--- src/rtl/vga_sync_gen_if.sv ---
// Timing bundle from the VGA sync generator to the pixel generator.
interface vga_sync_gen_if;
    logic       pix_clk;
    logic       ref_tick;
    logic       video_on;
    logic [9:0] pix_x;
    logic [9:0] pix_y;
    logic       hsync;
    logic       vsync;

    modport master (output pix_clk, ref_tick, video_on, pix_x, pix_y, hsync, vsync);
    modport slave  (input  pix_clk, ref_tick, video_on, pix_x, pix_y, hsync, vsync);
endinterface

--- src/rtl/vga_sync_gen.sv ---
// VGA 640x480@60 timing generator: pixel enable, counters, syncs, frame tick.
// Optional VGA_SYNC_DELAY_EN adds one pixel of lag on hsync/vsync only.
module vga_sync_gen #(
    parameter int unsigned CLK_DIV   = 4,
    parameter int unsigned H_DISPLAY = 640,
    parameter int unsigned H_FRONT   = 16,
    parameter int unsigned H_SYNC    = 96,
    parameter int unsigned H_BACK    = 48,
    parameter int unsigned V_DISPLAY = 480,
    parameter int unsigned V_FRONT   = 10,
    parameter int unsigned V_SYNC    = 2,
    parameter int unsigned V_BACK    = 33
) (
    input  logic           clk,
    input  logic           rst,
    vga_sync_gen_if.master vga
);

    localparam int unsigned H_TOTAL = H_DISPLAY + H_FRONT + H_SYNC + H_BACK;
    localparam int unsigned V_TOTAL = V_DISPLAY + V_FRONT + V_SYNC + V_BACK;
    localparam int unsigned DIV_W   = $clog2(CLK_DIV);

    localparam logic [DIV_W-1:0] DIV_LAST = DIV_W'(CLK_DIV - 1);
    localparam logic [9:0] H_LAST   = 10'(H_TOTAL - 1);
    localparam logic [9:0] V_LAST   = 10'(V_TOTAL - 1);
    localparam logic [9:0] H_VIS    = 10'(H_DISPLAY);
    localparam logic [9:0] V_VIS    = 10'(V_DISPLAY);
    localparam logic [9:0] HS_START = 10'(H_DISPLAY + H_FRONT);
    localparam logic [9:0] HS_END   = 10'(H_DISPLAY + H_FRONT + H_SYNC);
    localparam logic [9:0] VS_START = 10'(V_DISPLAY + V_FRONT);
    localparam logic [9:0] VS_END   = 10'(V_DISPLAY + V_FRONT + V_SYNC);

    logic [DIV_W-1:0] div_cnt;
    logic             pix_clk;
    logic [9:0]       pix_x, pix_y;
    logic [9:0]       x_next, y_next;
    logic             hsync_q, vsync_q, video_on, ref_tick;

    always_ff @(posedge clk or posedge rst) begin
        if (rst) begin
            div_cnt <= '0;
            pix_clk <= 1'b0;
        end else begin
            div_cnt <= (div_cnt == DIV_LAST) ? '0 : div_cnt + DIV_W'(1);
            pix_clk <= (div_cnt == DIV_LAST);
        end
    end

    always_comb begin
        x_next = pix_x;
        y_next = pix_y;
        if (pix_clk) begin
            if (pix_x == H_LAST) begin
                x_next = '0;
                y_next = (pix_y == V_LAST) ? '0 : pix_y + 10'd1;
            end else begin
                x_next = pix_x + 10'd1;
            end
        end
    end

    // Flags decode the next coordinates so they land on the same edge as pix_x/pix_y.
    always_ff @(posedge clk or posedge rst) begin
        if (rst) begin
            pix_x    <= '0;
            pix_y    <= '0;
            hsync_q  <= 1'b1;
            vsync_q  <= 1'b1;
            video_on <= 1'b1;
            ref_tick <= 1'b0;
        end else begin
            pix_x    <= x_next;
            pix_y    <= y_next;
            hsync_q  <= !((x_next >= HS_START) && (x_next < HS_END));
            vsync_q  <= !((y_next >= VS_START) && (y_next < VS_END));
            video_on <= (x_next < H_VIS) && (y_next < V_VIS);
            ref_tick <= pix_clk && (x_next == '0) && (y_next == V_VIS);
        end
    end

`ifdef VGA_SYNC_DELAY_EN
    logic hsync_d, vsync_d;

    always_ff @(posedge clk or posedge rst) begin
        if (rst) begin
            hsync_d <= 1'b1;
            vsync_d <= 1'b1;
        end else if (pix_clk) begin
            hsync_d <= hsync_q;
            vsync_d <= vsync_q;
        end
    end

    assign vga.hsync = hsync_d;
    assign vga.vsync = vsync_d;
`else
    assign vga.hsync = hsync_q;
    assign vga.vsync = vsync_q;
`endif

    assign vga.pix_clk  = pix_clk;
    assign vga.ref_tick = ref_tick;
    assign vga.video_on = video_on;
    assign vga.pix_x    = pix_x;
    assign vga.pix_y    = pix_y;

endmodule
--- src/flat_wrapper.sv ---
// flat-port wrapper written by rule: the top's interface ports become plain ports
module vga_sync_gen_flat 
#(
    parameter int unsigned CLK_DIV   = 4,
    parameter int unsigned H_DISPLAY = 640,
    parameter int unsigned H_FRONT   = 16,
    parameter int unsigned H_SYNC    = 96,
    parameter int unsigned H_BACK    = 48,
    parameter int unsigned V_DISPLAY = 480,
    parameter int unsigned V_FRONT   = 10,
    parameter int unsigned V_SYNC    = 2,
    parameter int unsigned V_BACK    = 33
)
  (clk, rst, vga_pix_clk, vga_ref_tick, vga_video_on, vga_pix_x, vga_pix_y, vga_hsync, vga_vsync);
  vga_sync_gen_if vga_i ();
  input  logic clk;
  input  logic rst;
  output wire logic [$bits(vga_i.pix_clk)-1:0] vga_pix_clk;
  output wire logic [$bits(vga_i.ref_tick)-1:0] vga_ref_tick;
  output wire logic [$bits(vga_i.video_on)-1:0] vga_video_on;
  output wire logic [$bits(vga_i.pix_x)-1:0] vga_pix_x;
  output wire logic [$bits(vga_i.pix_y)-1:0] vga_pix_y;
  output wire logic [$bits(vga_i.hsync)-1:0] vga_hsync;
  output wire logic [$bits(vga_i.vsync)-1:0] vga_vsync;
  assign vga_pix_clk = vga_i.pix_clk;
  assign vga_ref_tick = vga_i.ref_tick;
  assign vga_video_on = vga_i.video_on;
  assign vga_pix_x = vga_i.pix_x;
  assign vga_pix_y = vga_i.pix_y;
  assign vga_hsync = vga_i.hsync;
  assign vga_vsync = vga_i.vsync;
  vga_sync_gen #(.CLK_DIV(CLK_DIV), .H_DISPLAY(H_DISPLAY), .H_FRONT(H_FRONT), .H_SYNC(H_SYNC), .H_BACK(H_BACK), .V_DISPLAY(V_DISPLAY), .V_FRONT(V_FRONT), .V_SYNC(V_SYNC), .V_BACK(V_BACK)) u_core (.clk(clk), .rst(rst), .vga(vga_i));
endmodule
--- config.mk ---
export PLATFORM = ihp-sg13g2
export DESIGN_NAME = vga_sync_gen_flat
export DESIGN_NICKNAME = d
export VERILOG_FILES = /design/src/rtl/vga_sync_gen_if.sv /design/src/rtl/vga_sync_gen.sv /design/src/flat_wrapper.sv
export SDC_FILE = /design/constraint.sdc
export NUM_CORES = 1
export LEC_CHECK = 0
export BUFFER_PORTS_ARGS = -buffer_cell sg13g2_buf_2
export CAP_MARGIN = 20
export CORE_ASPECT_RATIO = 1.1
export CORE_MARGIN = 22
export CORE_UTILIZATION = 35
export CTS_CLUSTER_SIZE = 4
export DETAILED_ROUTE_END_ITERATION = 10
export GPL_TIMING_DRIVEN = 0
export PLACE_DENSITY = 0.55
export SLEW_MARGIN = 20
export SYNTH_ARGS = -nofsm -noshare
export SYNTH_HDL_FRONTEND = slang
export SYNTH_SLANG_ARGS = --single-unit
--- constraint.sdc ---
create_clock -name clk -period 1.7 [get_ports clk]
set_clock_uncertainty 0.15 [all_clocks]
set_input_delay 0.085 -clock clk [delete_from_list [all_inputs] [get_ports clk]]
set_output_delay 0.085 -clock clk [all_outputs]
set_load 0.05 [all_outputs]
==> summary by stage, run 1 <==
Critical path
The worst-path maximum fanout is 8. The sort of element at the end of the critical path is a register. The worst setup path is of the register to register kind. The type of element launching the critical path is a register. The arrival time reported for the critical path endpoint is 1540 ps.

The data required time of the critical path is 1600 ps.

Logic synthesis
The mean cell area of the mapped netlist is 18.0 sq um. The netlist uses 31 different library cells. Counting every net in the synthesized netlist gives 137. For this run, the number of Yosys warnings is 1. The dominant combinational cell family by area after synthesis is simple AND/OR/NAND/NOR gates. The synthesized netlist occupies a cell area of 0.00243 sq mm. The area share of the largest cell type after synthesis is 54.4%. Sorting the synthesized cells by area gives the leading types as dfrbpq_1 (54%), xor2_1 (4.8%), nand2_1 (4.2%). Summing the areas of all compound-gate instances in the mapped netlist gives 6.26% of the synthesized area. The flip-flop and latch count after synthesis is 27.

The cell count after synthesis is 135. Summed over all instances, the cell type with the most area after synthesis is dfrbpq_1. Sorting the synthesized cells by how often they occur yields dfrbpq_1 (27), nand2_1 (14), inv_1 (11), nand3_1 (8), xor2_1 (8). The most frequent cell after synthesis is dfrbpq_1. The share of synthesized area spent on multiplexers is 0.746%. Summing the areas of all and, or, nand and nor instances in the mapped netlist gives 26.5% of the synthesized area. The synthesized netlist devotes 8.95% of its cell area to XOR and XNOR gates. For this run, the leading register cell type out of synthesis is dfrbpq_1. The sequential-to-total area share from yosys stat is 54.4%.

STA
The post-route clock period utilization is 96.2%. Across all setup checks in the final design, the least slack found is 64.2 ps. The number of hold violations in the final report is 0.

The worst pin sits at a relative slew slack of 90.4%. Setup repair after global routing could not meet its margin everywhere. In the final timing run, aggregate negative setup slack is 0 ps. The highest clock rate is 611 MHz.

The final critical-path required period is 1640 ps. The total of endpoints with negative setup slack in the final report is 0. For the pin with the worst max-slew slack, the measured transition is 241 ps. The number of max-fanout violations in the final report is 0. The total count of max-transition violations in the final report is 0.

Die
The die is 123 um wide. The initial utilization of the core area, before any placement, comes to 36.9%. The overall die area is 0.0162 sq mm. After floorplanning, the core was divided into 22 placement rows. The die span in y is 131 um. 27 I/O pins were placed. The well tap count is 0.

The placeable core region is 0.00659 sq mm.

Global routing
The overall overflow remaining after global route is 0. Global routing consumed, on the Metal2 layer, 10.1% of the routing resources. The initial antenna violation count is 0. The Metal4 track utilization from global routing is 0.0288%.

The Metal3 track demand over resource in global routing is 6.34%. Entering global routing, the biggest net connects 9 pins. Global routing used 4.00% of the available tracks. The most heavily used metal layer in global routing is Metal2. The first global-routing pass estimated 7240 um of wire. The number of global-route vias before repair is 1116.

Final layout
The repair_antennas step left the layout with diodes totalling 0. The final net count is 181. The layout has 421 filler cells. Once layout is complete, the cells apart from fillers number 180. After routing the design area is 0.00288 sq mm. The fraction of final layout cells sized beyond drive strength 1 is 26.1%. The growth of design area from synthesis to finish is 18.3%.

Outcome
The run finished with clean final reports.

CTS
The H-tree generated during clock tree synthesis spans 2 levels. The clock tree root driver cell is buf_4. The number of clock sinks is 27.

The clock tree from TritonCTS is done. After clock tree synthesis, the clock-pin slew on the worst setup and hold paths is 50 ps. The maximum root-to-sink buffer count is 2.

Counting the buffers created by CTS gives 5. The clock insertion delay at the later pin of the skew report is 200 ps. The number of hold buffers added after CTS was 0.

Min path
The kind of path behind the tightest hold check is register to register.

Placement
The wire-length estimate of the detail-placed layout is 3470 um. The cell count after placement is 169. Input and output buffers added on the ports amount to 26. In this run the cell area measured after placement is 0.00273 sq mm. Prior to clock tree synthesis, the placed netlist has a worst setup slack of -111 ps.

Routability-driven placement finished with a final weighted congestion of 0.490.

Pwr
The maximum vdd drop is 3.95 mV. The total power is 1.12 mW. For this design the static power due to leakage is 240 nW.

In this run the power density over the cells is 389 mW/mm^2.

Drt
In this run, the number of DRC markers left after iteration 0 of detailed routing was 24. The routed wire length on Metal4 is 53 um. The via count normalized by instance count is 6.11. The average wire per cell in the routed design is 25.2 um. The detailed router put a total of 2530 um of wire on Metal2. After detailed routing, the Metal3 layer carries 1930 um of wire. The final routed DRC violation total is 0. The routed layout has 1099 vias. The antenna violation net count after detailed routing is 0. For this run, the detailed router's first-pass iteration total came to 4. The routed design has 4530 um of wire.

Flow run
Across the run, the number of max-cap violations was 0.
-- area by class of cell --
type | instances | area [sq um] | area share [%]
clock inverters | 1 | 5.44 | 0.189
plain buffers | 2 | 16.3 | 0.567
repair buffers | 37 | 334 | 11.6
inverters | 11 | 59.9 | 2.08
clock buffers | 7 | 87.1 | 3.02
flip-flops and latches | 27 | 1330 | 46.1
multi-input cells | 95 | 1050 | 36.4
-- repair_timing --
action | 4_1_cts | 5_1_grt
endpoints found under the setup margin | 2 | 3
gates resized for setup | 2 | 4
pin swaps | 1 | 3
setup buffers | 1 | 2
-- worst paths after layout --
path | startpoint | end | slack, ps | cells past startpoint
setup / recovery | u_core.vga.pix_x[4]$_DFF_PP0_ | u_core.vga.ref_tick$_DFF_PP0_ | 60 | 8
hold / removal | u_core.div_cnt[0]$_DFF_PP0_ | u_core.div_cnt[0]$_DFF_PP0_ | 120 | 1
setup reg to reg | u_core.vga.pix_x[4]$_DFF_PP0_ | u_core.vga.ref_tick$_DFF_PP0_ | 60 | 8
hold reg to reg | u_core.div_cnt[0]$_DFF_PP0_ | u_core.div_cnt[0]$_DFF_PP0_ | 120 | 1
max in group asynchronous | rst | u_core.vga.pix_x[1]$_DFF_PP0_ | 700 | 5
min in group asynchronous | rst | u_core.vga.pix_x[9]$_DFF_PP0_ | 150 | 3
-- metrics by stage --
| step | util, % | hold slack (ps) |
|---|---|---|
| 4_1_cts | 43.1 | 122 |
| 2_1_floorplan | - | 93.9 |
| 3_5_place_dp | 41.5 | 108 |
| 6_report | 43.7 | 120 |
| 5_1_grt | 43.7 | 148 |
| 3_3_place_gp | 40.6 | 104 |
-- per-layer routing --
| metal | share of wire (%) | up-vias |
|---|---|---|
| Metal1 | - | 581 |
| Metal2 | 56 | 492 |
| Metal3 | 43 | 24 |
| Metal4 | 1.2 | 2 |
| Metal5 | 0.24 | - |
-- cell usage in the layout, fill, tap and decap left out --
cell and instances:
and4_2 1, mux2_1 1, or4_1 2, nor4_2 2, buf_1 10, nor2_1 3
or2_2 1, xnor2_1 7, buf_4 7, dfrbpq_2 3, or3_1 1, nand4_1 5
and2_1 5, dfrbpq_1 24, nand2_1 14, nand2_2 1, inv_1 12, nand3_1 8
a21oi_1 3, o21ai_1 6, nor4_1 2, a22oi_1 3, and4_1 3, xor2_1 8
or2_1 1, nor3_1 4, and3_1 2, a21o_1 3, nand3b_1 2, nand2b_1 2
nor3_2 2, nor2_2 1, nor2b_1 2, buf_2 29
-- power by group --
| group | switching, mW | total, mW | internal (mW) |
|---|---|---|---|
| Clock | 0.138 | 0.262 | 0.124 |
| Combinational | 0.00920 | 0.0113 | 0.00205 |
| Sequential | 0 | 0.846 | 0.846 |
-- cells by family (layout without fill, tap and decap cells) --
family,after synthesis,in the layout
buffers and inverters,13,58
and+or+nand+nor,64,64
xor gates and xnor gates,15,15
AOI/OAI and AO/OA,15,15
muxes,1,1
DFF,27,27
-- critical path, stage by stage (launching register included) --
cell      delay [ps]
dfrbpq_2         200
buf_4            110
nor2b_1          120
nand4_1          120
buf_2            110
nor3_2           160
mux2_1           220
or3_1            140
nor4_2           150
-- flip-flops by register name, indices dropped and copies added, names as in the netlist --
register,flops
u_core.vga.pix_x,10
u_core.vga.pix_y,10
u_core.div_cnt,2
u_core.vga.hsync,1
u_core.vga.pix_clk,1
u_core.vga.ref_tick,1
u_core.vga.video_on,1
u_core.vga.vsync,1
Note: power is estimated with default switching activity, not from simulation.
==> run 2: changes to the inputs <==
--- a/config.mk
+++ b/config.mk
@@ -14,6 +14,8 @@
 export DETAILED_ROUTE_END_ITERATION = 10
 export GPL_TIMING_DRIVEN = 0
 export PLACE_DENSITY = 0.55
+export RECOVER_POWER = 50
+export REMOVE_ABC_BUFFERS = 1
 export SLEW_MARGIN = 20
 export SYNTH_ARGS = -nofsm -noshare
 export SYNTH_HDL_FRONTEND = slang
==> run 2 against run 1 <==
Against the previous run:
- critical path depth is 1 lower
- register-to-register slack better by 30 ps
- global-route usage hardly changed
- power is 1.7% lower
- sequential power hardly changed
- setup slack better by 26 ps
- sequential share of layout area is 0.23 points lower
- count of clock-buffer cells in the layout is 2 lower
- core utilization is 0.22 points higher
- hold slack better by 1.4 ps
- final area is 0.50% higher
- sequential cell count stayed put
- largest power group unchanged
==> summary by stage, run 2 (synthesis gave the netlist of run 1 again) <==
Die
The well tap count is 0 (unchanged). The die span in y is 131 um (unchanged). The horizontal die dimension came to 123 um (unchanged). The placeable core region came to 0.00659 sq mm (unchanged). The starting density of the core is 36.9% (unchanged). The total I/O pin count is 27 (unchanged). The overall die area is 0.0162 sq mm (unchanged).

The site row count is 22 (unchanged).

CTS
The maximum root-to-sink buffer count is 2 (unchanged). The number of clock sinks is 27 (unchanged). The clock-pin transition on the worst setup and hold timing paths is 50 ps (about the same). The clock tree root driver cell is buf_4.

The number of CTS-inserted buffers was 5 (unchanged). The clock insertion delay at the later pin of the skew report is 200 ps (about the same). The post-cts hold buffer count is 0 (unchanged). The H-tree depth came to 2 (unchanged). The clock tree from TritonCTS is done.

Pwr
The standby leakage power is 240 nW (about the same). The maximum vdd drop is 5.83 mV (+47%). The power per cell area was 380 mW/mm^2 (-2.2%). The total power came to 1.10 mW (-1.7%).

Global routing
The global-route wire length before repair came to 7270 um (+0.40%). The global router's overall resource usage is 4.03% (+0.025 points). The overall overflow remaining after global route is 0 (unchanged). The number of global-route vias before repair is 1128 (+1.1%).

The maximum number of pins on one net before global-route repair is 9 (unchanged). The initial antenna violation count is 0 (unchanged).

Drt
The length of routed wiring on Metal2 was 2580 um (+2.1%). The antenna violation net count after detailed routing is 0 (unchanged). The via count normalized by instance count is 6.15 (+0.69%).

The Metal3 wirelength from detailed routing is 1760 um (-9.2%). The first-pass iteration count of the detailed router is 4 (unchanged). The wire length after detailed routing is 4580 um (+1.3%). The routed wire length on Metal4 came to 244 um (+360%).

The starting DRC count in detailed routing is 52 (+120%). The average wire per cell in the routed design is 25.0 um (-0.40%). The final routed DRC violation total is 0 (unchanged). The number of vias in the routed layout is 1125 (+2.4%).

Critical path
The reg-to-reg endpoint is u_core.vga.ref_tick$_DFF_PP0_. The critical path start-end classification is register to register. The number of cell instances on the worst register-to-register path is 7 (-1). The data required time of the critical path is 1600 ps (about the same).

The register-to-register path setup slack is 90 ps (+30 ps). The worst-path maximum fanout is 8 (unchanged). STA classifies the critical path endpoint as a register. The type of element launching the critical path is a register. The arrival time reported for the critical path endpoint is 1510 ps (-30 ps).

The worst reg2reg path startpoint is u_core.vga.pix_x[1]$_DFF_PP0_.

STA
The number of max-fanout violations in the final report is 0 (unchanged). The total count of max-transition violations in the final report is 0 (unchanged). The highest clock rate is 621 MHz (+1.6%). The total of endpoints with negative setup slack in the final report is 0 (unchanged).

The actual slew at the worst max-slew pin came to 237 ps (-3.90 ps). The worst-case headroom to the max-slew limit is 90.6% (+0.16 points). The number of hold violations in the final report was 0 (unchanged). The post-route clock period utilization was 94.7% (-1.5 points). The final critical-path required period is 1610 ps (-26.1 ps).

Final layout
The final net count is 186 (+2.8%). The library cell used most frequently in the layout, excluding fill and tap cells, is buf_1. The largest registers in the layout are u_core.vga.pix_x x10, u_core.vga.pix_y x10, u_core.div_cnt x2.

The share of the core filled with cells in the final layout was 43.9% (+0.22 points). The sequential cell area is 0.00133 sq mm (unchanged). Compared with the post-synthesis result, the final layout area differs by 18.9%. The count of fill cells added during filler insertion is 417 (-0.95%). Leaving out fill and tap cells, the most frequent cells in the layout are buf_1 (26), dfrbpq_1 (24), buf_2 (15).

The fraction of final layout cells sized beyond drive strength 1 is 18.6% (-7.5 points). The area of the multi-input gates came to 0.00105 sq mm (+0.17%). The number of diodes is 0 (unchanged).

Min path
The worst hold path begins at u_core.div_cnt[0]$_DFF_PP0_. The end point of the worst hold path is u_core.div_cnt[0]$_DFF_PP0_. The hold path depth is 1 (unchanged). The kind of path behind the tightest hold check is register to register.

Placement
The placer's final routability congestion estimate is 0.481 (-1.8%). The count of input and output buffers is 26 (unchanged). The detailed placer's ending HPWL is 3490 um (+0.67%).

Outcome
The flow ran to the end, and the final reports show no timing, DRC or antenna violations.

Flow run
The total of max-cap violations is 0 (unchanged).
-- run 2: through the flow --
stage | setup slack (ps) | hold WS [ps] | setup TNS, ps | area [sq um] | instances
after floorplan | -200 | 93.9 | -407 | 2420 | 133
after CTS | 0.247 | 127 | 0 | 2820 | 174
final | 90.3 | 122 | 0 | 2890 | 183
after global placement | -302 | 103 | -712 | 2650 | 159
after global routing | -9.07 | 150 | -9.07 | 2890 | 183
after detailed placement | -228 | 113 | -455 | 2710 | 167
-- run 2: routing by layer --
| metal | vias to the layer above | GRT usage (%) | share of wire [%] |
|---|---|---|---|
| Metal4 | 0 | 0 | 5.3 |
| Metal5 | - | 0 | 0 |
| Metal2 | 497 | 11.1 | 56 |
| Metal3 | 37 | 5.72 | 38 |
| Metal1 | 591 | - | - |
-- run 2: critical path: stages (launching register included) --
cell	delay, ps
dfrbpq_1	220
and4_1	230
nand2_2	90
buf_4	110
nor3_2	150
mux2_1	210
or3_1	170
nor4_2	130
-- run 2: worst max-delay path by stage --
stage	to	depth (start not counted)	slack (ps)	from
after floorplan	u_core.vga.ref_tick$_DFF_PP0_	6	-200	u_core.vga.pix_x[4]$_DFF_PP0_
after global placement	u_core.vga.vsync$_DFF_PP1_	6	-300	u_core.vga.pix_x[4]$_DFF_PP0_
after detailed placement	u_core.vga.vsync$_DFF_PP1_	8	-230	u_core.vga.pix_x[4]$_DFF_PP0_
after CTS	u_core.vga.ref_tick$_DFF_PP0_	8	0.2	u_core.vga.pix_x[4]$_DFF_PP0_
after global routing	u_core.vga.ref_tick$_DFF_PP0_	8	-9	u_core.vga.pix_x[4]$_DFF_PP0_
final	u_core.vga.ref_tick$_DFF_PP0_	7	90	u_core.vga.pix_x[1]$_DFF_PP0_
-- run 2: power breakdown --
| group | switching (mW) | internal (mW) |
|---|---|---|
| Sequential | 0 | 0.846 |
| Clock | 0.132 | 0.111 |
| Combinational | 0.00896 | 0.00207 |
| Total | 0.141 | 0.959 |
-- run 2: final cells by class --
class	count	area share, %
flip-flops and latches	27	45.9
multi-input cells	95	36.3
repair buffers	44	13.0
clock buffers	5	2.51
inverters	11	2.07
clock inverters	1	0.188
-- run 2: what timing repair did --
action	in CTS	in global routing
setup buffers	1	9
gates cloned	0	0
endpoints found under the setup margin	3	2
resized for setup	5	8
pin swaps	1	5
==> run 3: changes to the inputs <==
--- a/config.mk
+++ b/config.mk
@@ -16,6 +16,7 @@
 export PLACE_DENSITY = 0.55
 export RECOVER_POWER = 50
 export REMOVE_ABC_BUFFERS = 1
+export SETUP_SLACK_MARGIN = 0.2
 export SLEW_MARGIN = 20
 export SYNTH_ARGS = -nofsm -noshare
 export SYNTH_HDL_FRONTEND = slang
==> constraint.sdc (replaced) <==
create_clock -name clk -period 2 [get_ports clk]
set_clock_uncertainty 0.15 [all_clocks]
set_input_delay 0.1 -clock clk [delete_from_list [all_inputs] [get_ports clk]]
set_output_delay 0.1 -clock clk [all_outputs]
set_load 0.05 [all_outputs]
==> run 3 against run 2 <==
Against the previous run:
- register-to-register slack better by 220 ps
- sequential cell count did not move
- hold slack barely moved
- clock power shrank 15%
==> summary by stage, run 3 (synthesis gave the netlist of run 1 again) <==
Final layout
The largest registers in the layout are u_core.vga.pix_x x10, u_core.vga.pix_y x10, u_core.div_cnt x2. The final net count is 181 (-2.7%). The growth of design area from synthesis to finish is 16.0%.

The number of diodes is 0 (unchanged). Leaving out fill and tap cells, the most frequent cell in the layout is dfrbpq_1. Leaving out fill and tap cells, the most frequent cells in the layout are dfrbpq_1 (27), buf_1 (23), buf_2 (16). The final cell count without fillers is 178 (-2.7%). The design area is 0.00282 sq mm (-2.5%).

The fraction of final layout cells sized beyond drive strength 1 is 16.3% (-2.3 points).

Drt
The wire length after detailed routing is 4520 um (-1.3%). The final routed DRC violation total is 0 (unchanged). The antenna violation net count after detailed routing is 0 (unchanged). The via count normalized by instance count came to 6.06 (-1.5%).

The average wire per cell in the routed design is 25.4 um (+1.5%). The first-pass iteration count of the detailed router is 4 (unchanged). The starting DRC count in detailed routing is 82 (+58%).

The number of vias in the routed layout is 1078 (-4.2%).

STA
The actual slew at the worst max-slew pin is 319 ps (+82.2 ps). The number of hold violations in the final report is 0 (unchanged). The total of endpoints with negative setup slack in the final report is 0 (unchanged). The worst-case headroom to the max-slew limit came to 87.3% (-3.3 points).

The total count of max-transition violations in the final report is 0 (unchanged). The post-route clock period utilization is 84.4% (-10 points). The highest clock rate came to 593 MHz (-4.6%).

The number of max-fanout violations in the final report came to 0 (unchanged). Setup repair after global routing left no endpoint under its margin. The final critical-path required period is 1690 ps (+77.6 ps).

Pwr
The standby leakage power is 242 nW (+0.58%). The maximum vdd drop is 4.95 mV (-15%). The power per cell area was 332 mW/mm^2 (-13%).

CTS
The clock insertion delay at the later pin of the skew report is 200 ps (about the same). The H-tree depth came to 2 (unchanged). The maximum root-to-sink buffer count was 2 (unchanged).

The number of CTS-inserted buffers is 5 (unchanged). The post-cts hold buffer count was 0 (unchanged). The clock tree root driver cell is buf_4. The number of clock sinks is 27 (unchanged). The clock tree from TritonCTS is done. The clock-pin transition on the worst setup and hold timing paths is 50 ps (about the same).

Global routing
The global-route wire length before repair was 7250 um (-0.30%). The initial antenna violation count came to 0 (unchanged). The number of global-route vias before repair is 1128 (unchanged). The global router's overall resource usage is 4.02% (-0.0062 points). The maximum number of pins on one net before global-route repair came to 9 (unchanged).

The overall overflow remaining after global route came to 0 (unchanged).

Outcome
The flow ran to the end, and the final reports show no timing, DRC or antenna violations.

Critical path
The worst-path maximum fanout is 8 (unchanged). The number of cell instances on the worst register-to-register path is 8 (+1). The worst reg2reg path startpoint is u_core.vga.pix_x[4]$_DFF_PP0_.

Tracing the worst setup path back leads to its startpoint at u_core.vga.pix_x[4]$_DFF_PP0_. The worst register-to-register path ends at u_core.vga.ref_tick$_DFF_PP0_. STA classifies the critical path startpoint as a register. The data required time of the critical path is 1900 ps (+300 ps). The register-to-register path setup slack is 310 ps (+220 ps). The worst setup path is captured at a register. The arrival time reported for the critical path endpoint is 1590 ps (+80 ps). The critical path start-end classification is register to register.

Die
The horizontal die dimension is 123 um (unchanged). The die span in y is 131 um (unchanged). The well tap count is 0 (unchanged). The starting density of the core is 36.9% (unchanged). The site row count was 22 (unchanged). The overall die area is 0.0162 sq mm (unchanged).

The total I/O pin count is 27 (unchanged). The placeable core region is 0.00659 sq mm (unchanged).

Placement
The detailed placer's ending HPWL is 3490 um (unchanged). The cell count after placement was 167 (unchanged). The placer's final routability congestion estimate was 0.481 (unchanged). The count of input and output buffers was 26 (unchanged).

The placed standard-cell area is 0.00271 sq mm (unchanged).

Min path
The kind of path behind the tightest hold check is register to register. For hold timing, the worst endpoint is u_core.div_cnt[0]$_DFF_PP0_. In this run the most critical hold path is launched from u_core.div_cnt[0]$_DFF_PP0_. The hold path depth is 1 (unchanged).

Flow run
The total of max-cap violations is 0 (unchanged).
==> run 3: changes by cell type in the layout (fill, tap and decap cells not counted), moves of 2 or more <==
cell      previous run  this run
buf_1               26        23
buf_4                7         5
dfrbpq_1            24        27
dfrbpq_2             3         0
==> run 3: critical path, stage by stage, from the launching register on <==
cell      delay, ps
dfrbpq_1        190
buf_2           120
nor2b_1         140
nand4_1         140
buf_2           150
nor3_2          150
mux2_1          220
or3_1           150
nor4_2          140
==> run 3: cell type report <==
class	count	area, sq um
clock buffer	5	72.6
clock inverter	1	5.44
inverter	11	59.9
fill	427	3760
sequential	27	1320
multi-input combinational	95	1050
timing repair buffer	39	312
==> run 3: through the flow <==
step | util, % | hold WS, ps | setup WS [ps] | power (mW) | TNS, ps
after floorplan | - | 93.9 | 99.5 | 0.734 | 0
after global placement | 40.3 | 103 | -1.74 | 0.737 | -1.74
after detailed placement | 41.2 | 113 | 72.0 | 0.739 | 0
after CTS | 42.5 | 127 | 229 | 0.942 | 0
after global routing | 42.8 | 150 | 192 | 0.962 | 0
final | 42.8 | 122 | 313 | 0.936 | 0
==> run 3: timing repair <==
item | in CTS | in global routing
gates resized for setup | 3 | 2
pin swaps | 0 | 1
setup buffers | 0 | 5
endpoints found under the setup margin | 2 | 2
==> run 3: power breakdown <==
| part | total [mW] | switching (mW) | internal, mW |
|---|---|---|---|
| Sequential | 0.719 | 0 | 0.719 |
| Clock | 0.207 | 0.113 | 0.0941 |
| Combinational | 0.00939 | 0.00761 | 0.00176 |
| Total | 0.936 | 0.121 | 0.815 |
==> run 3: worst max-delay path by stage <==
| stage | to | slack, ps | cells after the start |
|---|---|---|---|
| 3_5_place_dp | u_core.vga.vsync$_DFF_PP1_ | 70 | 8 |
| 4_1_cts | u_core.vga.vsync$_DFF_PP1_ | 230 | 8 |
| 2_1_floorplan | u_core.vga.ref_tick$_DFF_PP0_ | 100 | 6 |
| 5_1_grt | u_core.vga.ref_tick$_DFF_PP0_ | 190 | 8 |
| 6_report | u_core.vga.ref_tick$_DFF_PP0_ | 310 | 8 |
| 3_3_place_gp | u_core.vga.vsync$_DFF_PP1_ | -2 | 6 |
==> run 3: metal layers <==
metal   routed length (um)  share of wire [%]  vias up  GRT usage, %
Metal3                1710                 38       27          5.74
Metal5                  12               0.27        -             0
Metal2                2680                 59      468          11.0
Metal1                   -                  -      581             -
Metal4                 116                2.6        2             0
